<file path="config.mk">
export PLATFORM = ihp-sg13g2
export DESIGN_NAME = fwd_select_ctrl_flat
export DESIGN_NICKNAME = d
export VERILOG_FILES = /design/src/rtl/fwd_select_ctrl_pkg.sv /design/src/rtl/fwd_select_ctrl_if.sv /design/src/rtl/fwd_select_ctrl_stage.sv /design/src/rtl/fwd_select_ctrl.sv /design/src/flat_wrapper.sv
export SDC_FILE = /design/constraint.sdc
export NUM_CORES = 1
export LEC_CHECK = 0
export BUFFER_PORTS_ARGS = -buffer_cell sg13g2_buf_2
export CORE_MARGIN = 20
export CORE_UTILIZATION = 40
export DETAILED_ROUTE_END_ITERATION = 12
export GPL_TIMING_DRIVEN = 0
export PLACE_DENSITY_LB_ADDON = 0.05
export SLEW_MARGIN = 20
export SYNTH_ARGS = -nofsm -noshare
export SYNTH_HDL_FRONTEND = slang
export SYNTH_SLANG_ARGS = --single-unit
</file>
<file path="constraint.sdc">
create_clock -name clk -period 1.2 [get_ports clk]
set_input_delay 0 -clock clk [delete_from_list [all_inputs] [get_ports clk]]
set_output_delay 0 -clock clk [all_outputs]
set_load 0.02 [all_outputs]
</file>
<file path="src/rtl/fwd_select_ctrl_pkg.sv">
// Shared definitions for the EX-stage operand-forwarding controller.
// Mux select encodings and the default register-index width.
package fwd_select_ctrl_pkg;

  localparam int DEF_REG_ADDR_W = 4;

  localparam logic [1:0] SEL_RF    = 2'b00;
  localparam logic [1:0] SEL_EXMEM = 2'b01;
  localparam logic [1:0] SEL_MEMWB = 2'b10;

endpackage

</file>
<file path="src/rtl/fwd_select_ctrl_if.sv">
// Decode-side request and forwarding-control response bundle.
// master = decode/pipeline side, slave = fwd_select_ctrl.
interface fwd_select_ctrl_if #(
  parameter int REG_ADDR_W = 4
);
  logic                  dec_valid;
  logic [REG_ADDR_W-1:0] dec_rs;
  logic [REG_ADDR_W-1:0] dec_rt;
  logic [REG_ADDR_W-1:0] dec_rd;
  logic                  dec_regwrite;
  logic                  dec_memread;
  logic                  flush;
  logic [1:0]            fwd_sel_a;
  logic [1:0]            fwd_sel_b;
  logic                  stall;
  logic [REG_ADDR_W-1:0] wb_rd;
  logic                  wb_we;

  modport master (
    output dec_valid, dec_rs, dec_rt, dec_rd, dec_regwrite, dec_memread, flush,
    input  fwd_sel_a, fwd_sel_b, stall, wb_rd, wb_we
  );

  modport slave (
    input  dec_valid, dec_rs, dec_rt, dec_rd, dec_regwrite, dec_memread, flush,
    output fwd_sel_a, fwd_sel_b, stall, wb_rd, wb_we
  );
endinterface

</file>
<file path="src/rtl/fwd_select_ctrl_stage.sv">
// One pipeline stage's hazard-tracking state (valid, rd, regwrite, memread).
// A bubble clears valid only; the remaining fields are don't-care while invalid.
module fwd_stage_reg #(
  parameter int REG_ADDR_W = 4
) (
  input  logic                  clk,
  input  logic                  rst,
  input  logic                  bubble,
  input  logic                  nxt_valid,
  input  logic [REG_ADDR_W-1:0] nxt_rd,
  input  logic                  nxt_regwrite,
  input  logic                  nxt_memread,
  output logic                  valid,
  output logic [REG_ADDR_W-1:0] rd,
  output logic                  regwrite,
  output logic                  memread
);

  always_ff @(posedge clk or posedge rst) begin
    if (rst) begin
      valid    <= 1'b0;
      rd       <= '0;
      regwrite <= 1'b0;
      memread  <= 1'b0;
    end else begin
      valid    <= nxt_valid & ~bubble;
      rd       <= nxt_rd;
      regwrite <= nxt_regwrite;
      memread  <= nxt_memread;
    end
  end

endmodule

</file>
<file path="src/rtl/fwd_select_ctrl.sv">
// Forwarding-select and load-use stall generator for the EX operand muxes.
// Selects are registered (valid while the instruction sits in EX); stall is combinational.
module fwd_select_ctrl
  import fwd_select_ctrl_pkg::*;
#(
  parameter int REG_ADDR_W = DEF_REG_ADDR_W
) (
  input logic              clk,
  input logic              rst,
  fwd_select_ctrl_if.slave bus
);

  logic                  ex_valid, ex_regwrite, ex_memread;
  logic                  mem_valid, mem_regwrite, mem_memread;
  logic                  wb_valid, wb_regwrite, wb_memread;
  logic [REG_ADDR_W-1:0] ex_rd, mem_rd, wb_rd;
  logic                  ex_wr, mem_wr, wb_wr;
  logic                  stall, ex_bubble;
  logic [1:0]            sel_a, sel_b, nxt_sel_a, nxt_sel_b;

  fwd_stage_reg #(.REG_ADDR_W(REG_ADDR_W)) u_ex (
    .clk(clk), .rst(rst), .bubble(ex_bubble),
    .nxt_valid(bus.dec_valid), .nxt_rd(bus.dec_rd),
    .nxt_regwrite(bus.dec_regwrite), .nxt_memread(bus.dec_memread),
    .valid(ex_valid), .rd(ex_rd), .regwrite(ex_regwrite), .memread(ex_memread)
  );

  fwd_stage_reg #(.REG_ADDR_W(REG_ADDR_W)) u_mem (
    .clk(clk), .rst(rst), .bubble(1'b0),
    .nxt_valid(ex_valid), .nxt_rd(ex_rd),
    .nxt_regwrite(ex_regwrite), .nxt_memread(ex_memread),
    .valid(mem_valid), .rd(mem_rd), .regwrite(mem_regwrite), .memread(mem_memread)
  );

  fwd_stage_reg #(.REG_ADDR_W(REG_ADDR_W)) u_wb (
    .clk(clk), .rst(rst), .bubble(1'b0),
    .nxt_valid(mem_valid), .nxt_rd(mem_rd),
    .nxt_regwrite(mem_regwrite), .nxt_memread(mem_memread),
    .valid(wb_valid), .rd(wb_rd), .regwrite(wb_regwrite), .memread(wb_memread)
  );

  assign ex_wr  = ex_valid  & ex_regwrite  & (ex_rd  != '0);
  assign mem_wr = mem_valid & mem_regwrite & (mem_rd != '0);
  assign wb_wr  = wb_valid  & wb_regwrite  & (wb_rd  != '0);

  // A load in EX cannot feed the 01 path, so any consumer of it waits one cycle.
  assign stall = bus.dec_valid & ex_wr & ex_memread &
                 ((bus.dec_rs == ex_rd) | (bus.dec_rt == ex_rd));

  assign ex_bubble = stall | bus.flush;

  function automatic logic [1:0] pick_sel(
    input logic [REG_ADDR_W-1:0] src,
    input logic [REG_ADDR_W-1:0] ex_dst,
    input logic                  ex_w,
    input logic [REG_ADDR_W-1:0] mem_dst,
    input logic                  mem_w
  );
    if (src == '0)                       return SEL_RF;
    else if (ex_w && src == ex_dst)      return SEL_EXMEM;
    else if (mem_w && src == mem_dst)    return SEL_MEMWB;
    else                                 return SEL_RF;
  endfunction

  always_comb begin
    nxt_sel_a = SEL_RF;
    nxt_sel_b = SEL_RF;
    if (bus.dec_valid && !ex_bubble) begin
      nxt_sel_a = pick_sel(bus.dec_rs, ex_rd, ex_wr, mem_rd, mem_wr);
      nxt_sel_b = pick_sel(bus.dec_rt, ex_rd, ex_wr, mem_rd, mem_wr);
    end
  end

  always_ff @(posedge clk or posedge rst) begin
    if (rst) begin
      sel_a <= SEL_RF;
      sel_b <= SEL_RF;
    end else begin
      sel_a <= nxt_sel_a;
      sel_b <= nxt_sel_b;
    end
  end

  assign bus.fwd_sel_a = sel_a;
  assign bus.fwd_sel_b = sel_b;
  assign bus.stall     = stall;
  assign bus.wb_rd     = wb_rd;
  assign bus.wb_we     = wb_wr;

  logic unused_ok;
  assign unused_ok = mem_memread ^ wb_memread;

endmodule
</file>
<file path="src/flat_wrapper.sv">
// flat-port wrapper written by rule: the top's interface ports become plain ports
module fwd_select_ctrl_flat import fwd_select_ctrl_pkg::*;
#(
  parameter int REG_ADDR_W = DEF_REG_ADDR_W
)
  (clk, rst, bus_dec_valid, bus_dec_rs, bus_dec_rt, bus_dec_rd, bus_dec_regwrite, bus_dec_memread, bus_flush, bus_fwd_sel_a, bus_fwd_sel_b, bus_stall, bus_wb_rd, bus_wb_we);
  fwd_select_ctrl_if #(.REG_ADDR_W(REG_ADDR_W)) bus_i ();
  input logic clk;
  input logic rst;
  input wire logic [$bits(bus_i.dec_valid)-1:0] bus_dec_valid;
  input wire logic [$bits(bus_i.dec_rs)-1:0] bus_dec_rs;
  input wire logic [$bits(bus_i.dec_rt)-1:0] bus_dec_rt;
  input wire logic [$bits(bus_i.dec_rd)-1:0] bus_dec_rd;
  input wire logic [$bits(bus_i.dec_regwrite)-1:0] bus_dec_regwrite;
  input wire logic [$bits(bus_i.dec_memread)-1:0] bus_dec_memread;
  input wire logic [$bits(bus_i.flush)-1:0] bus_flush;
  output wire logic [$bits(bus_i.fwd_sel_a)-1:0] bus_fwd_sel_a;
  output wire logic [$bits(bus_i.fwd_sel_b)-1:0] bus_fwd_sel_b;
  output wire logic [$bits(bus_i.stall)-1:0] bus_stall;
  output wire logic [$bits(bus_i.wb_rd)-1:0] bus_wb_rd;
  output wire logic [$bits(bus_i.wb_we)-1:0] bus_wb_we;
  assign bus_i.dec_valid = bus_dec_valid;
  assign bus_i.dec_rs = bus_dec_rs;
  assign bus_i.dec_rt = bus_dec_rt;
  assign bus_i.dec_rd = bus_dec_rd;
  assign bus_i.dec_regwrite = bus_dec_regwrite;
  assign bus_i.dec_memread = bus_dec_memread;
  assign bus_i.flush = bus_flush;
  assign bus_fwd_sel_a = bus_i.fwd_sel_a;
  assign bus_fwd_sel_b = bus_i.fwd_sel_b;
  assign bus_stall = bus_i.stall;
  assign bus_wb_rd = bus_i.wb_rd;
  assign bus_wb_we = bus_i.wb_we;
  fwd_select_ctrl #(.REG_ADDR_W(REG_ADDR_W)) u_core (.clk(clk), .rst(rst), .bus(bus_i));
endmodule
</file>
# After elaboration in Yosys (flattened, before gate mapping)
# Index checks and enable logic that the tools add are counted.
# word_totals
reg_bits,23
input_bits,18
output_inout_bits,10
wordCells,48
# classes
n_eq_ne,4
mux,8
bitwise,13
reduce_logical,11
# ops
op,n
$eq A4 B4 Y1,4
$mux W2,8
$reduce_bool A4 Y1,3
$and A1 B1 Y1,10
$logic_not A4 Y1,2
$logic_and A1 B1 Y1,5
$or A1 B1 Y1,2
$logic_not A1 Y1,1
$not A1 Y1,1

# Depth between registers and ports, before layout
# Gate-level depths: netlist (run 1).
# logic_depth
depth_word,9
mapped_depth,4
ltp_nobuf,4

# By module
# Synthesis (run 1) repeated with hierarchy kept, for this count alone.
# unflattened
cells_unflattened,76
area_unflattened_um2,1803.5
# modules_own_cells
module,instances,cells_each,area_each_um2,seq_area_each_um2
fwd_stage_reg,3,9,361.1,342.9
fwd_select_ctrl,1,49,720.3,196.0

# Least setup slack after synthesis (run 1)
# No wires, ideal clock.
# synth_path
kind,flip-flop to flip-flop
from,register u_core.u_ex.rd[0]
to,register u_core.sel_a[1] (netlist: u_core.bus.fwd_sel_a[1])
setup_ps,127
arrival_ps,738
required_time_ps,1073
setup_slack_ps,335
path_stages_with_launch,5
n_path_buf,0
period_less_slack_ps,865
cell_sequence,dfrbpq_1 xnor2_1 nand4_1 a21oi_2 nor3_1
# synth_between
elab_chain_len,9
elab_cells_between_ends,15
classes_between,2 x eq/ne; 3 x mux; 6 x bitwise; 4 x reduce/logical
# synth_lines
element,line_no,rtl
start: declaration,fwd_select_ctrl_stage.sv:14,"output logic [REG_ADDR_W-1:0] rd,"
start signal: assignment,fwd_select_ctrl_stage.sv:27,rd <= nxt_rd;
$reduce_bool A4 Y1,fwd_select_ctrl.sv:42,assign ex_wr = ex_valid & ex_regwrite & (ex_rd != '0);
$and A1 B1 Y1,fwd_select_ctrl.sv:42,
$and A1 B1 Y1 (2 in series),fwd_select_ctrl.sv:47,assign stall = bus.dec_valid & ex_wr & ex_memread &
$and A1 B1 Y1 *,fwd_select_ctrl.sv:47,
net bus_stall,flat_wrapper.sv:19,output wire logic [$bits(bus_i.stall)-1:0] bus_stall;
$or A1 B1 Y1 *,fwd_select_ctrl.sv:50,assign ex_bubble = stall | bus.flush;
$logic_not A1 Y1 *,fwd_select_ctrl.sv:68,if (bus.dec_valid && !ex_bubble) begin
$logic_and A1 B1 Y1 *,fwd_select_ctrl.sv:68,
$mux W2 *,fwd_select_ctrl.sv:68,
net u_core.nxt_sel_a[1],fwd_select_ctrl.sv:19,"logic [1:0] sel_a, sel_b, nxt_sel_a, nxt_sel_b;"
end signal: assignment,fwd_select_ctrl.sv:79,sel_a <= nxt_sel_a;
end: declaration,fwd_select_ctrl.sv:19,
# Mark *: on every way through the listed nets, which the timed path passes. The rest lies on a longest branch.

# Worst setup path after layout (run 1)
# layout_path
from,register u_core.u_ex.rd[1]
to,output port bus_stall
# layout_between
elab_chain_len,5
elab_cells_between_ends,8
classes_between,2 x eq/ne; 5 x bitwise; 1 x reduce/logical
# layout_lines
element,line_no
$reduce_bool A4 Y1,fwd_select_ctrl.sv:42
$and A1 B1 Y1,fwd_select_ctrl.sv:42
$and A1 B1 Y1 (2 in series),fwd_select_ctrl.sv:47
$and A1 B1 Y1 *,fwd_select_ctrl.sv:47
end: declaration,flat_wrapper.sv:19
# Mark *: on every way between the ends. The rest lies on a longest branch, timed or not.

==> flow_metrics.env, run 1 <==
export IMPL_critPathRequiredTime_ns=1.20
export IMPL_drv_fanout=0
export IMPL_vias=563
export IMPL_cts_hold_buf=6
export IMPL_ys_flop_type="dfrbpq_1"
export IMPL_ys_seq_elements=23
export IMPL_hold_viol_final=0
export IMPL_powerDensity_mw_per_mm2=685
export IMPL_numCtsBuffers=5
export IMPL_clock_root_buffer="buf_2"
export IMPL_synth_cell_types=16
export IMPL_syn_area_per_cell_um2=25.4
export IMPL_yosys_warnings=1
export IMPL_drc=0
export IMPL_first_pass_iters=3
export IMPL_layout_commonest_cell="buf_2"
export IMPL_metal3WireLength_um=1210
export IMPL_taps=0
export IMPL_overflow=0
export IMPL_pwr_share_clk_pct=16.8
export IMPL_p_seq_share_pct=76.3
export IMPL_clkTransAtPathRegs_ns=0.06
export IMPL_hp_class="in2reg"
export IMPL_rsz0062_at_grt="false"
export IMPL_cts_resized_gates=0
export IMPL_slew_headroom_pct=89.5
export IMPL_syn_num_nets=81
export IMPL_port_buffers=27
export IMPL_syn_to_final_growth_pct=26.4
export IMPL_worstPathMaxFanout=4
export IMPL_die_height_um=103
export IMPL_finalNetCount=125
export IMPL_path_class="reg2out"
export IMPL_wire_per_inst_um=24.7
export IMPL_io_pins=28
export IMPL_synth_area_leaders="dfrbpq_1 70%, xnor2_1 7.3%, xor2_1 7.3%"
export IMPL_wl_um=2620
export IMPL_worstPathArrival_ns=1.10
export IMPL_core_mm2=0.00380
export IMPL_clockBufferDepth=2
export IMPL_fp_row_count=16
export IMPL_tightest_slew_ns=0.264
export IMPL_drt_iter0_drc=20
export IMPL_yosysTopAreaCellShare_pct=70.5
export IMPL_skew_ns=0.00181
export IMPL_fin_crit_sh_pct=91.3
export IMPL_switching_share_pct=14.7
export IMPL_start_util_pct=42.0
export IMPL_antenna_found_initial=0
export IMPL_tritoncts="built"
export IMPL_maxSlewViolCount=0
export IMPL_vias_per_cell=5.31
export IMPL_finalSetupTns_ns=0
export IMPL_critPathLaunchType="flop"
export IMPL_combPwrFrac_pct=6.9
export IMPL_fmax_ghz=0.913
export IMPL_grt_pass1_vias=646
export IMPL_ys_seq_area_share_pct=70.5
export IMPL_drtAntennaViolNets=0
export IMPL_wl_metal2_um=1410
export IMPL_drive_gt1_share_pct=32.1
export IMPL_p_int_mw=1.18
export IMPL_synth_area_leader_cell="dfrbpq_1"
export IMPL_cts_sinks=23
export IMPL_wl_metal4_um=0
export IMPL_holdWs_ns=0.0112
export IMPL_die_area_mm2=0.0107
export IMPL_final_cell_mix="32 x buf_2, 23 x dfrbpq_1, 8 x xor2_1, 8 x xnor2_1"
export IMPL_highest_signal_layer="Metal3"
export IMPL_p_leak_nw=121
export IMPL_period_needed_ns=1.10
export IMPL_clock_latency_ns=0.19
export IMPL_place_hpwl_um=2080
export IMPL_setup_viol=0
export IMPL_die_x_um=103
export IMPL_n_antenna_cell=0
export IMPL_place_congestion=0.499
export IMPL_postCtsSetupBuffers=0
export IMPL_synthCells=63
export IMPL_grt_max_degree=9
export IMPL_ctsHtreeMaxLevel=2
export IMPL_grt_first_pass_wirelength_um=4060
export IMPL_outcome="completed"
export IMPL_endpoint_kind="output port"
export IMPL_netlist_area_mm2=0.00160
export IMPL_ir_worst_vdd_v=0.00338
export IMPL_maxCapViolCount=0
export IMPL_p_sw_uw=204
export IMPL_track_usage_pct=3.73
export IMPL_fillCellCount=219
-- state kept, by name (all words and copies together), names as in the netlist --
name / flops
u_core.u_ex.memread: 1
u_core.u_mem.valid: 1
u_core.u_mem.rd: 4
u_core.bus.fwd_sel_a: 2
u_core.u_wb.rd: 4
u_core.u_ex.regwrite: 1
u_core.u_ex.valid: 1
u_core.bus.fwd_sel_b: 2
u_core.u_wb.regwrite: 1
u_core.u_ex.rd: 4
u_core.u_mem.regwrite: 1
u_core.u_wb.valid: 1
-- worst max-delay path: stages, from the launching register on --
cell and delay (ns):
dfrbpq_1 0.24, xnor2_1 0.11, nand4_1 0.26, a21oi_2 0.16
buf_2 0.13
-- routing by layer --
metal	vias to the layer above	track usage, %
Metal1	325	-
Metal3	0	5.77
Metal4	0	0
Metal5	-	0
Metal2	238	9.66
-- cells by family after synthesis --
| kind of cell | synth area share, % |
|---|---|
| flip-flops | 70.5 |
| AND/OR/NAND/NOR | 12.6 |
| XOR/XNOR | 14.5 |
| AO/OA/AOI/OAI | 2.04 |
| buffers and inverters | 0.341 |
-- synthesized netlist by cell type (2+ instances only) --
| cell | instances |
|---|---|
| nand4_1 | 3 |
| nor4_1 | 6 |
| xor2_1 | 8 |
| xnor2_1 | 8 |
| dfrbpq_1 | 23 |
| nor2_1 | 2 |
| o21ai_1 | 2 |
| nand2_1 | 2 |
| nor3_1 | 2 |
-- worst paths after layout --
kind                                             from                 endpoint  slack, ns  cells past startpoint
worst max-delay path                u_core.u_ex.rd[1]                bus_stall       0.10                      4
worst min-delay path                    bus_dec_valid        u_core.u_ex.valid       0.01                      3
worst max register to register      u_core.u_ex.rd[1]  u_core.bus.fwd_sel_b[0]       0.23                      3
worst min register to register  u_core.u_mem.regwrite     u_core.u_wb.regwrite       0.21                      0
max in group asynchronous                         rst        u_core.u_wb.rd[0]       0.75                      4
min in group asynchronous                         rst        u_core.u_wb.rd[2]       0.16                      3
-- area by class of cell --
class | count | area (µm²) | share of cell area [%]
clock buffer | 5 | 45.4 | 2.24
clock inverter | 1 | 5.44 | 0.269
inverter | 1 | 5.44 | 0.269
multi-input combinational | 39 | 466 | 23.1
sequential | 23 | 1130 | 55.7
timing repair buffer | 37 | 372 | 18.4
-- stage by stage --
stage / instances / power (mW) / setup slack [ns] / instance area [µm²] / utilization (%)
6_report: 106 / 1.38 / 0.105 / 2020 / 53.1
5_1_grt: 106 / 1.43 / 0.00196 / 2020 / 53.1
3_5_place_dp: 94 / 1.16 / 0.258 / 1870 / 49.2
3_3_place_gp: 90 / 1.15 / 0.280 / 1840 / 48.5
2_1_floorplan: 63 / 1.12 / 0.335 / 1600 / -
4_1_cts: 106 / 1.40 / 0.106 / 2020 / 53.1
-- power groups by stage --
stage | Combinational [mW] | Sequential, mW | Clock, mW
finish | 0.0953 | 1.06 | 0.233
global route | 0.105 | 1.06 | 0.266
CTS | 0.0965 | 1.06 | 0.246
detailed placement | 0.0845 | 1.07 | 0
global placement | 0.0808 | 1.07 | 0
floorplan | 0.0417 | 1.07 | 0
(Power assumes the default switching activity.)
==> run 2, diff against run 1 <==
--- a/config.mk
+++ b/config.mk
@@ -6,9 +6,9 @@
 export NUM_CORES = 1
 export LEC_CHECK = 0
 export BUFFER_PORTS_ARGS = -buffer_cell sg13g2_buf_2
-export CORE_MARGIN = 20
-export CORE_UTILIZATION = 40
+export CORE_AREA = 20 20 83 86
 export DETAILED_ROUTE_END_ITERATION = 12
+export DIE_AREA = 0 0 103 106
 export GPL_TIMING_DRIVEN = 0
 export PLACE_DENSITY_LB_ADDON = 0.05
 export SLEW_MARGIN = 20
==> run 2 against run 1 <==
Against the previous run:
- core utilization increased by 0.41 points
- setup slack improved by 0.030 ns
- fmax increased by 2.8%
- final cell count unchanged
- global-route usage hardly changed
- via count increased by 1.6%
- largest cell class unchanged
- highest routed layer is now Metal4
==> flow_metrics.env, run 2 (same netlist as run 1, synthesis figures left out) <==
export IMPL_clockBufferDepth=2
export IMPL_port_buffers=27
export IMPL_overflow=0
export IMPL_r2r_cells=3
export IMPL_syn_to_final_growth_pct=26.4
export IMPL_worstPathArrival_ns=1.07
export IMPL_track_usage_pct=3.73
export IMPL_grt_max_degree=9
export IMPL_first_pass_iters=4
export IMPL_drv_fanout=0
export IMPL_vias=572
export IMPL_fmax_ghz=0.938
export IMPL_hold_depth=3
export IMPL_fp_row_count=16
export IMPL_drt_iter0_drc=16
export IMPL_layout_commonest_cell="buf_2"
export IMPL_io_pins=28
export IMPL_p_leak_nw=121
export IMPL_finalNetCount=125
export IMPL_clock_latency_ns=0.19
export IMPL_ir_worst_vdd_v=0.00338
export IMPL_die_x_um=103
export IMPL_setup_viol=0
export IMPL_hp_class="in2reg"
export IMPL_p_sw_uw=201
export IMPL_grt_first_pass_wirelength_um=4230
export IMPL_place_congestion=0.503
export IMPL_start_util_pct=42.4
export IMPL_utilization_pct=53.6
export IMPL_place_hpwl_um=2180
export IMPL_critPathRequiredTime_ns=1.20
export IMPL_numCtsBuffers=5
export IMPL_core_mm2=0.00377
export IMPL_fillCellCount=206
export IMPL_maxCapViolCount=0
export IMPL_final_cell_mix="32 x buf_2, 23 x dfrbpq_1, 8 x xor2_1, 8 x xnor2_1"
export IMPL_taps=0
export IMPL_tightest_slew_ns=0.242
export IMPL_path_class="reg2out"
export IMPL_min_from="bus_dec_valid"
export IMPL_ctsHtreeMaxLevel=2
export IMPL_r2r_start="u_core.u_ex.rd[3]"
export IMPL_vias_per_cell=5.40
export IMPL_postCtsSetupBuffers=0
export IMPL_antenna_found_initial=0
export IMPL_die_area_mm2=0.0109
export IMPL_fin_crit_sh_pct=88.8
export IMPL_period_needed_ns=1.07
export IMPL_slew_headroom_pct=90.4
export IMPL_pwr_share_clk_pct=16.6
export IMPL_tritoncts="built"
export IMPL_rrSetupSlack_ns=0.27
export IMPL_rsz0062_at_grt="false"
export IMPL_r2r_end="u_core.bus.fwd_sel_b[0]"
export IMPL_die_height_um=106
export IMPL_skew_ns=0.00529
export IMPL_grt_pass1_vias=644
export IMPL_worstPathMaxFanout=4
export IMPL_outcome="completed"
export IMPL_worstHoldEndpoint="u_core.u_ex.valid"
export IMPL_critPathLaunchType="flop"
export IMPL_wire_per_inst_um=25.1
export IMPL_endpoint_kind="output port"
export IMPL_cts_resized_gates=0
export IMPL_p_seq_share_pct=76.5
export IMPL_switching_share_pct=14.5
export IMPL_powerDensity_mw_per_mm2=684
export IMPL_maxSlewViolCount=0
export IMPL_cts_sinks=23
export IMPL_drtAntennaViolNets=0
export IMPL_drive_gt1_share_pct=32.1
export IMPL_clock_root_buffer="buf_2"
export IMPL_p_int_mw=1.18
export IMPL_combPwrFrac_pct=6.9
export IMPL_cts_hold_buf=6
export IMPL_hold_viol_final=0
export IMPL_top_regs="u_core.u_ex.rd: 4 flops, u_core.u_mem.rd: 4 flops, u_core.u_wb.rd: 4 flops"
export IMPL_clkTransAtPathRegs_ns=0.06
export IMPL_drc=0
export IMPL_n_antenna_cell=0
export IMPL_finalSetupTns_ns=0
export IMPL_wl_um=2660
## run 2: cell counts in the layout (fill, tap and decap cells not counted)
Identical to the previous run, type by type.
## run 2: power by group through the flow
stage	Sequential [mW]	Clock, mW	Combinational, mW
floorplan	1.07	0	0.0417
finish	1.06	0.229	0.0957
global route	1.06	0.265	0.104
detailed placement	1.07	0	0.0850
global placement	1.07	0	0.0807
CTS	1.06	0.239	0.0968
## run 2: stage by stage
stage | cells | hold WS [ns] | cell area, µm² | total power [mW] | setup slack [ns]
after floorplan | 63 | 0.0322 | 1600 | 1.12 | 0.335
after global placement | 90 | 0.0910 | 1840 | 1.15 | 0.294
after detailed placement | 94 | 0.0910 | 1870 | 1.16 | 0.283
after CTS | 106 | 0.00888 | 2020 | 1.39 | 0.117
after global routing | 106 | 0.00211 | 2020 | 1.43 | 0.0196
final | 106 | 0.0158 | 2020 | 1.38 | 0.134
## run 2: worst max path at each step
stage / startpoint / endpoint / slack, ns / cells past startpoint
after floorplan: u_core.u_ex.rd[0] / u_core.bus.fwd_sel_a[1] / 0.33 / 4
after global placement: u_core.u_ex.rd[0] / u_core.bus.fwd_sel_a[1] / 0.29 / 4
after detailed placement: u_core.u_ex.rd[3] / u_core.bus.fwd_sel_b[1] / 0.28 / 4
after CTS: u_core.u_ex.rd[1] / bus_stall / 0.12 / 4
after global routing: u_core.u_ex.rd[2] / bus_stall / 0.02 / 4
final: u_core.u_ex.rd[3] / bus_stall / 0.13 / 4
## run 2: area by class of cell
class | count | area, µm² | area share, %
Multi-Input combinational cell | 39 | 466 | 23.1
Clock buffer | 5 | 45.4 | 2.24
Timing Repair Buffer | 37 | 372 | 18.4
Clock inverter | 1 | 5.44 | 0.269
Sequential cell | 23 | 1130 | 55.7
Inverter | 1 | 5.44 | 0.269
## run 2: critical path: stages (launching register included)
cell and delay [ns]:
dfrbpq_1 0.24, xnor2_1 0.12, nand4_1 0.24, a21oi_2 0.15
buf_2 0.13
## run 2: metal layers
metal / vias to the layer above / GRT usage, % / routed length (µm)
Metal4: 0 / 0 / 6
Metal3: 4 / 6.06 / 1260
Metal1: 324 / - / -
Metal2: 244 / 9.33 / 1400
Metal5: - / 0 / 0
